The PDK used here is IHP SG13G2 with a modified .lib file: the timing, capacitance and power values were changed, while the .lef, .gds and wire RC files are unchanged. All results below are for the modified .lib, and differ from what the original PDK gives.

### src/rtl/fifo_rd_ctrl.sv
// Read-side controller of an asynchronous FIFO with a one-word registered output stage.
// Defining FIFO_RD_LEVEL_EN adds the rd_level occupancy output (words in memory, excluding dout).
module fifo_rd_ctrl #(
    parameter int ADDR_SIZE = 3,
    parameter int DATA_SIZE = 8
) (
    input  logic                 clk,
    input  logic                 rst,
    input  logic [ADDR_SIZE:0]   wptr_sync,
    input  logic [DATA_SIZE-1:0] rdata_mem,
    input  logic                 dout_ready,
    output logic [ADDR_SIZE-1:0] raddr,
    output logic [ADDR_SIZE:0]   rptr,
    output logic                 empty,
    output logic [DATA_SIZE-1:0] dout,
    output logic                 dout_valid
`ifdef FIFO_RD_LEVEL_EN
    ,
    output logic [ADDR_SIZE:0]   rd_level
`endif
);

    logic [ADDR_SIZE:0]   r_rbin;
    logic [ADDR_SIZE:0]   r_rptr;
    logic                 r_empty;
    logic [DATA_SIZE-1:0] r_dout;
    logic                 r_dout_valid;

    logic                 w_pop;
    logic [ADDR_SIZE:0]   w_rbin_next;
    logic [ADDR_SIZE:0]   w_rgray_next;

    // Pop refills the output stage when it is free or being drained this cycle.
    assign w_pop        = !rst && !r_empty && (!r_dout_valid || dout_ready);
    assign w_rbin_next  = r_rbin + {{ADDR_SIZE{1'b0}}, w_pop};
    assign w_rgray_next = w_rbin_next ^ (w_rbin_next >> 1);

    always_ff @(posedge clk) begin
        if (rst) begin
            r_rbin       <= '0;
            r_rptr       <= '0;
            r_empty      <= 1'b1;
            r_dout       <= '0;
            r_dout_valid <= 1'b0;
        end else begin
            r_rbin  <= w_rbin_next;
            r_rptr  <= w_rgray_next;
            r_empty <= (w_rgray_next == wptr_sync);
            if (w_pop) begin
                r_dout <= rdata_mem;
            end
            if (w_pop) begin
                r_dout_valid <= 1'b1;
            end else if (dout_ready) begin
                r_dout_valid <= 1'b0;
            end
        end
    end

    assign raddr      = r_rbin[ADDR_SIZE-1:0];
    assign rptr       = r_rptr;
    assign empty      = r_empty;
    assign dout       = r_dout;
    assign dout_valid = r_dout_valid;

`ifdef FIFO_RD_LEVEL_EN
    logic [ADDR_SIZE:0] r_rd_level;
    logic [ADDR_SIZE:0] w_wbin;

    function automatic logic [ADDR_SIZE:0] gray2bin(input logic [ADDR_SIZE:0] g);
        logic [ADDR_SIZE:0] b;
        b[ADDR_SIZE] = g[ADDR_SIZE];
        for (int i = ADDR_SIZE - 1; i >= 0; i--) begin
            b[i] = b[i+1] ^ g[i];
        end
        return b;
    endfunction

    assign w_wbin = gray2bin(wptr_sync);

    always_ff @(posedge clk) begin
        if (rst) begin
            r_rd_level <= '0;
        end else begin
            r_rd_level <= w_wbin - w_rbin_next;
        end
    end

    assign rd_level = r_rd_level;
`endif

endmodule

### config.mk
export PLATFORM = ihp-sg13g2
export DESIGN_NAME = fifo_rd_ctrl
export DESIGN_NICKNAME = d
export VERILOG_FILES = /design/src/rtl/fifo_rd_ctrl.sv
export SDC_FILE = /design/constraint.sdc
export NUM_CORES = 1
export LEC_CHECK = 0
export BUFFER_PORTS_ARGS = -buffer_cell sg13g2_buf_1
export CORE_AREA = 20 20 83 86
export CTS_CLUSTER_DIAMETER = 80
export DETAILED_ROUTE_END_ITERATION = 7
export DIE_AREA = 0 0 103 106
export LIB_FILES = /design/modified/sg13g2_stdcell_typ_1p20V_25C.lib
export MAX_ROUTING_LAYER = Metal4
export PLACE_DENSITY = 0.66
export SYNTH_ARGS = -nofsm -noshare
export SYNTH_HDL_FRONTEND = slang
export SYNTH_SLANG_ARGS = --single-unit
export TNS_END_PERCENT = 100
### constraint.sdc
create_clock -name clk -period 2.64 [get_ports clk]
set_input_delay 0.264 -clock clk [delete_from_list [all_inputs] [get_ports clk]]
set_output_delay 0.264 -clock clk [all_outputs]
set_load 0.05 [all_outputs]
### ihp-sg13g2_excerpts/config.mk
# Some lines of ihp-sg13g2/config.mk
# The design's config.mk overrides what is set with ?=.
export DONT_USE_CELLS += \
sg13g2_lgcp_1 \
sg13g2_sighold \
sg13g2_slgcp_1 \
sg13g2_dfrbp_2
export MIN_ROUTING_LAYER    ?= Metal2
export MAX_ROUTING_LAYER    ?= Metal5
### ihp-sg13g2_excerpts/tech.lef
# Some lines of ihp-sg13g2/lef/sg13g2_tech.lef
LAYER Metal1
  TYPE ROUTING ;
  DIRECTION HORIZONTAL ;
  PITCH 0.42 ;
  WIDTH 0.16 ;
END Metal1
LAYER Metal2
  TYPE ROUTING ;
  DIRECTION VERTICAL ;
  PITCH 0.48 ;
  WIDTH 0.20 ;
END Metal2
LAYER Metal3
  TYPE ROUTING ;
  DIRECTION HORIZONTAL ;
  PITCH 0.42 ;
  WIDTH 0.20 ;
END Metal3
LAYER Metal4
  TYPE ROUTING ;
  DIRECTION VERTICAL ;
  PITCH 0.48 ;
  WIDTH 0.20 ;
END Metal4
LAYER Metal5
  TYPE ROUTING ;
  DIRECTION HORIZONTAL ;
  PITCH 0.42 ;
  WIDTH 0.20 ;
END Metal5
# Some lines of ihp-sg13g2/lef/sg13g2_stdcell.lef
SITE CoreSite
  CLASS CORE ;
  SIZE 0.48 BY 3.78 ;
END CoreSite
### ihp-sg13g2_excerpts/setRC.tcl
# Some lines of ihp-sg13g2/setRC.tcl
# Resistance in kohm and capacitance in pF, per um of wire. Final timing uses extracted values instead.
set_layer_rc -layer Metal2 -resistance 2.53519E-03 -capacitance 1.69121E-04
set_layer_rc -layer Metal3 -resistance 1.54329E-03 -capacitance 1.82832E-04
set_layer_rc -layer Metal4 -resistance 6.31424E-04 -capacitance 1.66454E-04
set_layer_rc -layer Metal5 -resistance 6.84051E-04 -capacitance 8.57431E-05
set_wire_rc -signal -resistance 2.07259E-03 -capacitance 1.73072E-04
set_wire_rc -clock -resistance 2.48603E-03 -capacitance 1.44812E-04
### ihp-sg13g2_excerpts/modified/cells.lib
/* modified .lib: these are not the original PDK's values */
/* An excerpt, not the whole library; the values are the modified ones that the flow read. It holds,
   for a selection of cell families, the type with the most instances after synthesis. Some cells of
   the worst setup path after synthesis are included. Some of that path's arcs have their delay
   table, with only the index points near the path's slews and loads. Where several tables fit an
   arc's edges, the slowest sets its delay; tables that set no delay on this path are left out.
   Further tables are examples, with their first few index points only. Other cells, attributes and
   tables are omitted. */
/* /design/modified/sg13g2_stdcell_typ_1p20V_25C.lib (modified) */
library (sg13g2_stdcell_typ_1p20V_25C) {
  delay_model : table_lookup;
  capacitive_load_unit (1,pf);
  leakage_power_unit : "1pW";
  time_unit : "1ns";
  voltage_unit : "1V";
  input_threshold_pct_fall : 50;
  input_threshold_pct_rise : 50;
  nom_voltage : 1.2;
  output_threshold_pct_fall : 50;
  output_threshold_pct_rise : 50;
  slew_lower_threshold_pct_fall : 20;
  slew_lower_threshold_pct_rise : 20;
  slew_upper_threshold_pct_fall : 80;
  slew_upper_threshold_pct_rise : 80;
  power_lut_template (POWER_7x7ds1) {
    variable_1 : input_transition_time;
    variable_2 : total_output_net_capacitance;
  }
  lu_table_template (TIMING_DELAY_7x7ds1) {
    variable_1 : input_net_transition;
    variable_2 : total_output_net_capacitance;
  }
  power_lut_template (passive_POWER_7x1ds1) {
    variable_1 : input_transition_time;
  }
  cell (sg13g2_a21oi_1) {
    area : 9.072;
    cell_leakage_power : 40.0669;
    pin (Y) {
      direction : "output";
      function : "!((A1*A2)+B1)";
    }
    pin (A1) {
      direction : "input";
      capacitance : 0.00271253;
    }
    pin (A2) {
      direction : "input";
      capacitance : 0.00274454;
    }
    pin (B1) {
      direction : "input";
      capacitance : 0.00259046;
    }
  }
  cell (sg13g2_a22oi_1) {
    area : 10.8486;
    pin (Y) {
      direction : "output";
      function : "!((A1*A2)+(B1*B2))";
      timing () {
        related_pin : "A2";
        timing_sense : negative_unate;
        timing_type : combinational;
        when : "(A1 * B1)";
        cell_rise (TIMING_DELAY_7x7ds1) {
          index_1 ("0.0966, 0.174");
          index_2 ("0.001, 0.0234, 0.039");
          values ( \
            "0.127098, 0.314072, 0.439207", \
            "0.153242, 0.353488, 0.479551" \
          );
        }
      }
    }
    pin (A1) {
      direction : "input";
      capacitance : 0.00279325;
    }
    pin (A2) {
      direction : "input";
      capacitance : 0.00278612;
    }
    pin (B1) {
      direction : "input";
      capacitance : 0.00273408;
    }
    pin (B2) {
      direction : "input";
      capacitance : 0.00271385;
    }
  }
  cell (sg13g2_and2_1) {
    area : 9.072;
    cell_leakage_power : 61.9245;
    pin (X) {
      direction : "output";
      function : "(A*B)";
      timing () {
        related_pin : "A";
        timing_sense : positive_unate;
        timing_type : combinational;
        cell_rise (TIMING_DELAY_7x7ds1) {
          index_1 ("0.0186, 0.0966, 0.174");
          index_2 ("0.001, 0.0234, 0.039");
          values ( \
            "0.0755791, 0.153993, 0.203815", \
            "0.112275, 0.191799, 0.241534", \
            "0.136357, 0.216822, 0.266815" \
          );
        }
      }
    }
    pin (A) {
      direction : "input";
      capacitance : 0.00284767;
    }
    pin (B) {
      direction : "input";
      capacitance : 0.00284045;
    }
  }
  cell (sg13g2_buf_2) {
    area : 9.072;
    cell_leakage_power : 83.5107;
    pin (X) {
      direction : "output";
      function : "A";
    }
    pin (A) {
      direction : "input";
      capacitance : 0.0024621;
    }
  }
  cell (sg13g2_buf_8) {
    area : 23.5872;
    pin (X) {
      direction : "output";
      function : "A";
      timing () {
        related_pin : "A";
        timing_sense : positive_unate;
        timing_type : combinational;
        cell_rise (TIMING_DELAY_7x7ds1) {
          index_1 ("0.174, 0.3294");
          index_2 ("0.001, 0.1872");
          values ( \
            "0.204617, 0.336063", \
            "0.26615, 0.405317" \
          );
        }
      }
    }
    pin (A) {
      direction : "input";
      capacitance : 0.00805183;
    }
  }
  cell (sg13g2_dfrbpq_1) {
    area : 48.9888;
    cell_leakage_power : 183.786;
    pin (Q) {
      direction : "output";
      function : "IQ";
      timing () {
        related_pin : "CLK";
        timing_sense : non_unate;
        timing_type : rising_edge;
        cell_rise (TIMING_DELAY_7x7ds1) {
          index_1 ("0.0186, 0.0966, 0.174");
          index_2 ("0.0234, 0.039, 0.0648");
          values ( \
            "0.263652, 0.315198, 0.400723", \
            "0.309045, 0.360729, 0.445829", \
            "0.339448, 0.391118, 0.476205" \
          );
        }
      }
    }
    pin (CLK) {
      direction : "input";
      capacitance : 0.00290816;
      internal_power () {
        rise_power (passive_POWER_7x1ds1) {
          index_1 ("0.0186, 0.0966");
          values ( \
            "0.00773276, 0.00746235" \
          );
        }
      }
    }
    pin (D) {
      direction : "input";
      capacitance : 0.0014906;
    }
    pin (RESET_B) {
      direction : "input";
      capacitance : 0.00534099;
    }
    ff (IQ,IQN) {
      clear : "RESET_B'";
      clocked_on : "CLK";
      next_state : "D";
    }
  }
  cell (sg13g2_inv_1) {
    area : 5.4432;
    cell_leakage_power : 23.9412;
    pin (Y) {
      direction : "output";
      function : "!(A)";
      timing () {
        related_pin : "A";
        timing_sense : negative_unate;
        timing_type : combinational;
        cell_rise (TIMING_DELAY_7x7ds1) {
          index_1 ("0.0186, 0.0966, 0.174");
          index_2 ("0.001, 0.0234");
          values ( \
            "0.0273511, 0.112913", \
            "0.0529784, 0.169414", \
            "0.0657809, 0.21417" \
          );
        }
      }
    }
    pin (A) {
      direction : "input";
      capacitance : 0.00263805;
    }
  }
  cell (sg13g2_mux2_1) {
    area : 18.144;
    cell_leakage_power : 108.389;
    pin (X) {
      direction : "output";
      function : "(!S*A0)+(S*A1)";
      timing () {
        related_pin : "A0";
        timing_sense : positive_unate;
        timing_type : combinational;
        cell_rise (TIMING_DELAY_7x7ds1) {
          index_1 ("0.0186, 0.0966, 0.174");
          index_2 ("0.001, 0.0234");
          values ( \
            "0.125975, 0.238582", \
            "0.182603, 0.295741", \
            "0.221138, 0.3357" \
          );
        }
      }
    }
    pin (A0) {
      direction : "input";
      capacitance : 0.00261372;
    }
    pin (A1) {
      direction : "input";
      capacitance : 0.00271153;
    }
    pin (S) {
      direction : "input";
      capacitance : 0.00474729;
    }
  }
  cell (sg13g2_nand2_1) {
    area : 7.2576;
    cell_leakage_power : 34.1232;
    pin (Y) {
      direction : "output";
      function : "!(A*B)";
      internal_power () {
        related_pin : "B";
        rise_power (POWER_7x7ds1) {
          index_1 ("0.0186, 0.0966");
          index_2 ("0.001, 0.0234, 0.039");
          values ( \
            "0.00174552, 0.00187754, 0.00185545", \
            "0.00160901, 0.00175573, 0.00176038" \
          );
        }
      }
    }
    pin (A) {
      direction : "input";
      capacitance : 0.0026262;
    }
    pin (B) {
      direction : "input";
      capacitance : 0.00271009;
    }
  }
  cell (sg13g2_nand4_1) {
    area : 10.8864;
    pin (Y) {
      direction : "output";
      function : "!(A*B*C*D)";
      timing () {
        related_pin : "B";
        timing_sense : negative_unate;
        timing_type : combinational;
        cell_fall (TIMING_DELAY_7x7ds1) {
          index_1 ("0.0966, 0.174");
          index_2 ("0.001, 0.0234");
          values ( \
            "0.147599, 0.427462", \
            "0.175615, 0.473624" \
          );
        }
      }
    }
    pin (A) {
      direction : "input";
      capacitance : 0.00261264;
    }
    pin (B) {
      direction : "input";
      capacitance : 0.00273941;
    }
    pin (C) {
      direction : "input";
      capacitance : 0.00275645;
    }
    pin (D) {
      direction : "input";
      capacitance : 0.0027294;
    }
  }
  cell (sg13g2_nor2_1) {
    area : 7.2576;
    cell_leakage_power : 40.6325;
    pin (Y) {
      direction : "output";
      function : "!(A+B)";
      timing () {
        related_pin : "A";
        timing_sense : negative_unate;
        timing_type : combinational;
        cell_rise (TIMING_DELAY_7x7ds1) {
          index_1 ("0.0186, 0.0966, 0.174");
          index_2 ("0.001, 0.0234");
          values ( \
            "0.0557907, 0.22998", \
            "0.0872621, 0.271373", \
            "0.104362, 0.307491" \
          );
        }
      }
    }
    pin (A) {
      direction : "input";
      capacitance : 0.003588;
    }
    pin (B) {
      direction : "input";
      capacitance : 0.00344449;
    }
  }
  cell (sg13g2_o21ai_1) {
    area : 9.072;
    cell_leakage_power : 91.1808;
    pin (Y) {
      direction : "output";
      function : "!((A1+A2)*B1)";
      timing () {
        related_pin : "A2";
        timing_sense : negative_unate;
        timing_type : combinational;
        cell_fall (TIMING_DELAY_7x7ds1) {
          index_1 ("0.0966, 0.174, 0.3294");
          index_2 ("0.001, 0.0234");
          values ( \
            "0.106362, 0.28686", \
            "0.127961, 0.336008", \
            "0.153513, 0.415155" \
          );
        }
      }
      internal_power () {
        related_pin : "B1";
        rise_power (POWER_7x7ds1) {
          index_1 ("0.0186, 0.0966");
          index_2 ("0.001, 0.0234, 0.039");
          values ( \
            "0.00124282, 0.0016197, 0.00161411", \
            "0.00113027, 0.00144649, 0.00147509" \
          );
        }
      }
    }
    pin (A1) {
      direction : "input";
      capacitance : 0.00310183;
    }
    pin (A2) {
      direction : "input";
      capacitance : 0.00307335;
    }
    pin (B1) {
      direction : "input";
      capacitance : 0.00295286;
    }
  }
  cell (sg13g2_or3_1) {
    area : 12.7008;
    cell_leakage_power : 69.4961;
    pin (X) {
      direction : "output";
      function : "(A+B+C)";
      timing () {
        related_pin : "A";
        timing_sense : positive_unate;
        timing_type : combinational;
        cell_rise (TIMING_DELAY_7x7ds1) {
          index_1 ("0.0186, 0.0966, 0.174");
          index_2 ("0.001, 0.0234");
          values ( \
            "0.0910245, 0.186398", \
            "0.148673, 0.244603", \
            "0.187867, 0.285336" \
          );
        }
      }
    }
    pin (A) {
      direction : "input";
      capacitance : 0.00334656;
    }
    pin (B) {
      direction : "input";
      capacitance : 0.00326064;
    }
    pin (C) {
      direction : "input";
      capacitance : 0.00309997;
    }
  }
  cell (sg13g2_tiehi) {
    area : 7.2576;
    cell_leakage_power : 19.7425;
    pin (L_HI) {
      direction : "output";
      function : "1";
    }
  }
  cell (sg13g2_xnor2_1) {
    area : 14.5152;
    cell_leakage_power : 91.5405;
    pin (Y) {
      direction : "output";
      function : "!(A^B)";
    }
    pin (A) {
      direction : "input";
      capacitance : 0.00713967;
    }
    pin (B) {
      direction : "input";
      capacitance : 0.00646215;
    }
  }
  cell (sg13g2_xor2_1) {
    area : 14.5152;
    pin (X) {
      direction : "output";
      function : "(A^B)";
      timing () {
        related_pin : "A";
        timing_sense : positive_unate;
        timing_type : combinational;
        when : "!B";
        cell_rise (TIMING_DELAY_7x7ds1) {
          index_1 ("0.0186, 0.0966");
          index_2 ("0.001, 0.0234, 0.039");
          values ( \
            "0.102006, 0.292009, 0.420449", \
            "0.154357, 0.343397, 0.472156" \
          );
        }
      }
    }
    pin (A) {
      direction : "input";
      capacitance : 0.00729649;
    }
    pin (B) {
      direction : "input";
      capacitance : 0.00652222;
    }
  }
}
The following results are with the modified .lib, not the original.
# == Word level (Yosys, flattened, before mapping) ==
# Cells that the tools add are included.
# classes
add_sub_neg,1
eq_ne,1
mux,2
n_bitwise,1
reduce_logical,7
# op_table
cell,count
4-bit by 1-bit adder with 4-bit output,1
4-bit == test,1
4-bit by 3-bit XOR with 4-bit output,1
1-bit logical NOT,3
1-bit logical AND,2
1-bit two-way mux,2
2-bit nonzero test,1
1-bit logical OR,1
# word_totals
register_bits,18
in_bits,15
output_inout_bits,17
elab_cells,17

# == Logic depth before layout (Yosys ltp) ==
# depth
depth_word,6
ltp_mapped,6

# == Least setup slack after synthesis ==
# OpenSTA, ideal clock, no wires.
# synth_timing
path_type,flip-flop to flip-flop
start,register r_rbin[3]
end,register r_empty (netlist: empty)
setup_ns,0.168
arrival_ns,1.520
path_slack_ns,0.952
stages_incl_launch_ff,7
n_path_buf,1
path_cell_list,dfrbpq_1 buf_8 xor2_1 o21ai_1 a221oi_1 nand4_1 a22oi_1
# synth_between
elab_chain_len,3
# synth_rtl
element,line_no,source
start: declaration,23,logic [ADDR_SIZE:0] r_rbin;
start signal: assignment,46,r_rbin <= w_rbin_next;
4-bit by 1-bit adder with 4-bit output,35,"assign w_rbin_next = r_rbin + {{ADDR_SIZE{1'b0}}, w_pop};"
4-bit by 3-bit XOR with 4-bit output,36,assign w_rgray_next = w_rbin_next ^ (w_rbin_next >> 1);
4-bit == test,48,r_empty <= (w_rgray_next == wptr_sync);
end signal: assignment,48,
end: declaration,25,logic r_empty;
# No other way between the ends.
# A chain may end at the register's enable or synchronous reset.

# == Worst setup path after layout ==
# layout_timing
start,register r_rbin[1]
end,register r_empty (netlist: empty)
# The elaborated chain is that of the path after synthesis.

# == Use of the excerpt's cells after synthesis ==
# synth_cells_by_type
cell,count,total_area_um2
nand2_1,20,145.2
dfrbpq_1,17,832.8
o21ai_1,14,127.0
nor2_1,9,65.3
xnor2_1,7,101.6
a21oi_1,5,45.4
inv_1,5,27.2
xor2_1,3,43.5
or3_1,2,25.4
a22oi_1,2,21.7
and2_1,2,18.1
buf_2,2,18.1
buf_8,1,23.6
mux2_1,1,18.1
nand4_1,1,10.9
tiehi,1,7.3
types not in the excerpt (11),16,181.4
total,108,1712.7

# == Cell delays on the worst setup path before layout ==
# OpenSTA, ideal clock, no wires.
# synth_launch
path_type,flip-flop to flip-flop
launch_clock_arrival_ns,0.0000
# synth_arcs
cell,arc,edges,input_transition_ns,output_load_pF,cell_delay_ns
dfrbpq_1,CLK -> Q,rise -> rise,0.0000,0.0582,0.3680
buf_8,A -> X,rise -> rise,0.2886,0.0376,0.2770
xor2_1,A -> X,rise -> rise,0.0757,0.0061,0.1831
o21ai_1,A2 -> Y,rise -> fall,0.1155,0.0027,0.1255
a221oi_1,A2 -> Y,fall -> rise,0.1117,0.0028,0.2354
nand4_1,B -> Y,rise -> fall,0.1492,0.0027,0.1893
a22oi_1,A2 -> Y,fall -> rise,0.1275,0.0015,0.1416
# synth_capture
arrival_ns,1.5199
required_time_ns,2.4722
path_slack_ns,0.9523

The following results are with the modified .lib, not the original.
==> impl_metrics.json <==
{
  "status": "complete, no violations",
  "drv_cap": 0,
  "die_area_um2": 10900,
  "portBuffers": 31,
  "dp_hpwl_um": 2590,
  "grt_pass1_vias": 861,
  "grt_setup_unrepaired": "false",
  "nFillCells": 241,
  "critPathBufInv": 1,
  "core_area_um2": 3770,
  "drv_fanout": 0,
  "syn_area_per_cell_um2": 15.9,
  "drt_iter0_drc": 29,
  "numCtsBuffers": 5,
  "start_util_pct": 45.4,
  "dr.pass1.iters": 4,
  "syn_area_um2": 1710,
  "htreeDepth": 2,
  "finClkSkew_ns": 0.0216,
  "yosys.area_share.simple_pct": 24.4,
  "finalSetupViolCount": 0,
  "cp.arrival_ns": 2.00,
  "placed_area_um2": 2040,
  "hold_buffers": 0,
  "antenna_found_initial": 0,
  "avgRoutedWirePerCell_um": 19.1,
  "crit_cells": 6,
  "max_freq_ghz": 0.562,
  "r2r_slack_ns": 0.86,
  "gp_congestion": 0.608,
  "cp_data_required_time_ns": 2.85,
  "crit_path_end_kind": "flip-flop",
  "crit_start": "r_rbin[1]",
  "vias_per_cell": 4.93,
  "drive_above_1_share_pct": 4.88,
  "synth_comb_area_leader": "simple AND/OR/NAND/NOR gates",
  "via_count": 809,
  "leakagePower_nw": 38.5,
  "multi_input_area_um2": 789,
  "tns_ns": 0,
  "reg2reg_depth": 6,
  "min_from": "rdata_mem[4]",
  "grt_max_degree": 9,
  "grt_pass1_wl_um": 5230,
  "seq_area_um2": 833,
  "die_width_um": 103,
  "fin_crit_ns": 1.78,
  "synthXorXnorAreaFrac_pct": 8.47,
  "dp_slack_ns": 0.694,
  "clock_latency_ns": 0.36,
  "critical_path_class": "flip-flop to flip-flop",
  "fin_nets": 178,
  "rows": 16,
  "cts_tree": "done",
  "worst_slew_pin_slew_ns": 0.449,
  "ant_nets": 0,
  "cts_resized": 0,
  "cts.sinks": 17,
  "routed_wl_um": 3130,
  "syn2layout_area_growth_pct": 22.8,
  "cpLargestDelayFamily": "compound AO/OA/AOI/OAI gates",
  "synth-seq-cells": 17,
  "die_y_um": 106,
  "synth_mux_area_share_pct": 1.06,
  "synth_warnings": 1,
  "netlist_instances": 108,
  "grt_usage_pct": 6.33,
  "synth_cell_types": 27,
  "cp_slowest_stage_delay_ns": 0.35,
  "final-max-slew-violation-count": 0,
  "hold_class": "primary input to flip-flop",
  "start_kind": "flip-flop",
  "yosysSeqAreaShare_pct": 48.6,
  "hold_viol": 0,
  "p_per_area_nw_per_um2": 217,
  "taps": 0,
  "grt-ovfl-total": 0,
  "drc": 0,
  "ios": 32,
  "crit_path_cell_trace": "buf_1 > nor2b_1 > o21ai_1 > a221oi_1 > nand4_1 > a22oi_1",
  "fin_crit_sh_pct": 67.5,
  "cts.path.max_buffers": 2,
  "cts_setup_buffers": 0,
  "synth-compound-area-share_pct": 12.2,
  "clkTransAtPathRegs_ns": 0.12,
  "peakVddDrop_mv": 1.83,
  "fin_ws_ns": 0.859,
  "final_area_um2": 2100,
  "r2r-end": "empty",
  "rr_startpoint": "r_rbin[1]",
  "cp-endpoint": "empty",
  "crit_fanout": 8,
  "clock-root-buffer": "buf_2",
  "n_antenna_cell": 0,
  "slew_headroom_pct": 82.1,
  "slowest_stage": "dfrbpq_1"
}
==> cell usage after synthesis (all sizes together) <==
master / instances / area [um2]
nand2: 20 / 145
dfrbpq: 17 / 833
o21ai: 14 / 127
nor2: 9 / 65.3
xnor2: 7 / 102
a21oi: 5 / 45.4
buf: 5 / 56.2
inv: 5 / 27.2
nand2b: 3 / 27.2
nor2b: 3 / 30.8
xor2: 3 / 43.5
a22oi: 2 / 21.7
and2: 2 / 18.1
nand3: 2 / 18.1
nor4: 2 / 32.7
or3: 2 / 25.4
a221oi: 1 / 14.5
mux2: 1 / 18.1
nand3b: 1 / 12.7
nand4: 1 / 10.9
nor3: 1 / 16.3
or4: 1 / 14.5
tiehi: 1 / 7.26
==> power breakdown <==
| part | switching (mW) | internal, mW |
|---|---|---|
| clock | 0.0607 | 0.0356 |
| combinational | 0.0694 | 0.0245 |
| sequential | 0.00914 | 0.258 |
==> state kept, by name (all words and copies together), names as in the netlist <==
register    flops
dout_valid      1
dout            8
rptr            3
empty           1
r_rbin          4
==> routing by layer <==
metal	global-route usage [%]	up-vias	routed length [um]	share of wire (%)
Metal5	-	-	0	0
Metal1	-	467	-	-
Metal3	7.11	8	1370	44
Metal2	11.6	334	1730	55
Metal4	0	0	28	0.89
==> stage by stage <==
stage               instances  hold slack [ns]  util, %  total power [mW]
floorplan                 124            0.413        -             0.342
global placement          156            0.384     54.1             0.367
detailed placement        156            0.392     54.1             0.369
CTS                       164            0.139     55.7             0.463
global route              164            0.106     55.7             0.485
finish                    164            0.157     55.7             0.457
==> logic make-up (layout without fill, tap and decap cells) <==
family,Yosys count,after routing
AO/OA/AOI/OAI,22,22
XOR/XNOR,10,10
AND/OR/NAND/NOR,47,47
buffers and inverters,10,50
multiplexers,1,1
flip-flops,17,17
other,1,17
==> cell type report <==
type,instances,area share (%)
Clock buffer,5,2.16
Clock inverter,3,0.777
Inverter,5,1.29
Multi-Input combinational cell,80,37.5
Sequential cell,17,39.6
Tie cell,17,5.87
Timing Repair Buffer,37,12.8
==> worst min path at each step <==
stage | to | depth (start not counted)
finish | dout[4] | 3
global route | dout[4] | 3
CTS | dout[2] | 3
detailed placement | dout[0] | 2
global placement | dout[3] | 2
floorplan | dout[0] | 2
==> cell usage in the layout, fill, tap and decap left out <==
cell type,instances
nor2_1,9
nor4_2,1
o21ai_1,14
nand4_1,1
nand2b_1,3
a21oi_1,5
xnor2_1,7
nor2b_1,2
nand3b_1,1
nor3_2,1
nand3_1,2
mux2_1,1
and2_1,2
buf_2,5
a22oi_1,2
tiehi,17
nor4_1,1
or4_1,1
dfrbpq_1,17
or3_1,2
inv_1,8
xor2_1,3
buf_1,37
nand2_1,20
nor2b_2,1
a221oi_1,1
==> worst reg2reg max path, stage by stage (launching register included) <==
cell,delay (ns)
dfrbpq_1,0.35
buf_1,0.29
nor2b_1,0.17
o21ai_1,0.18
a221oi_1,0.29
nand4_1,0.23
a22oi_1,0.16
(Power assumes the default switching activity.)
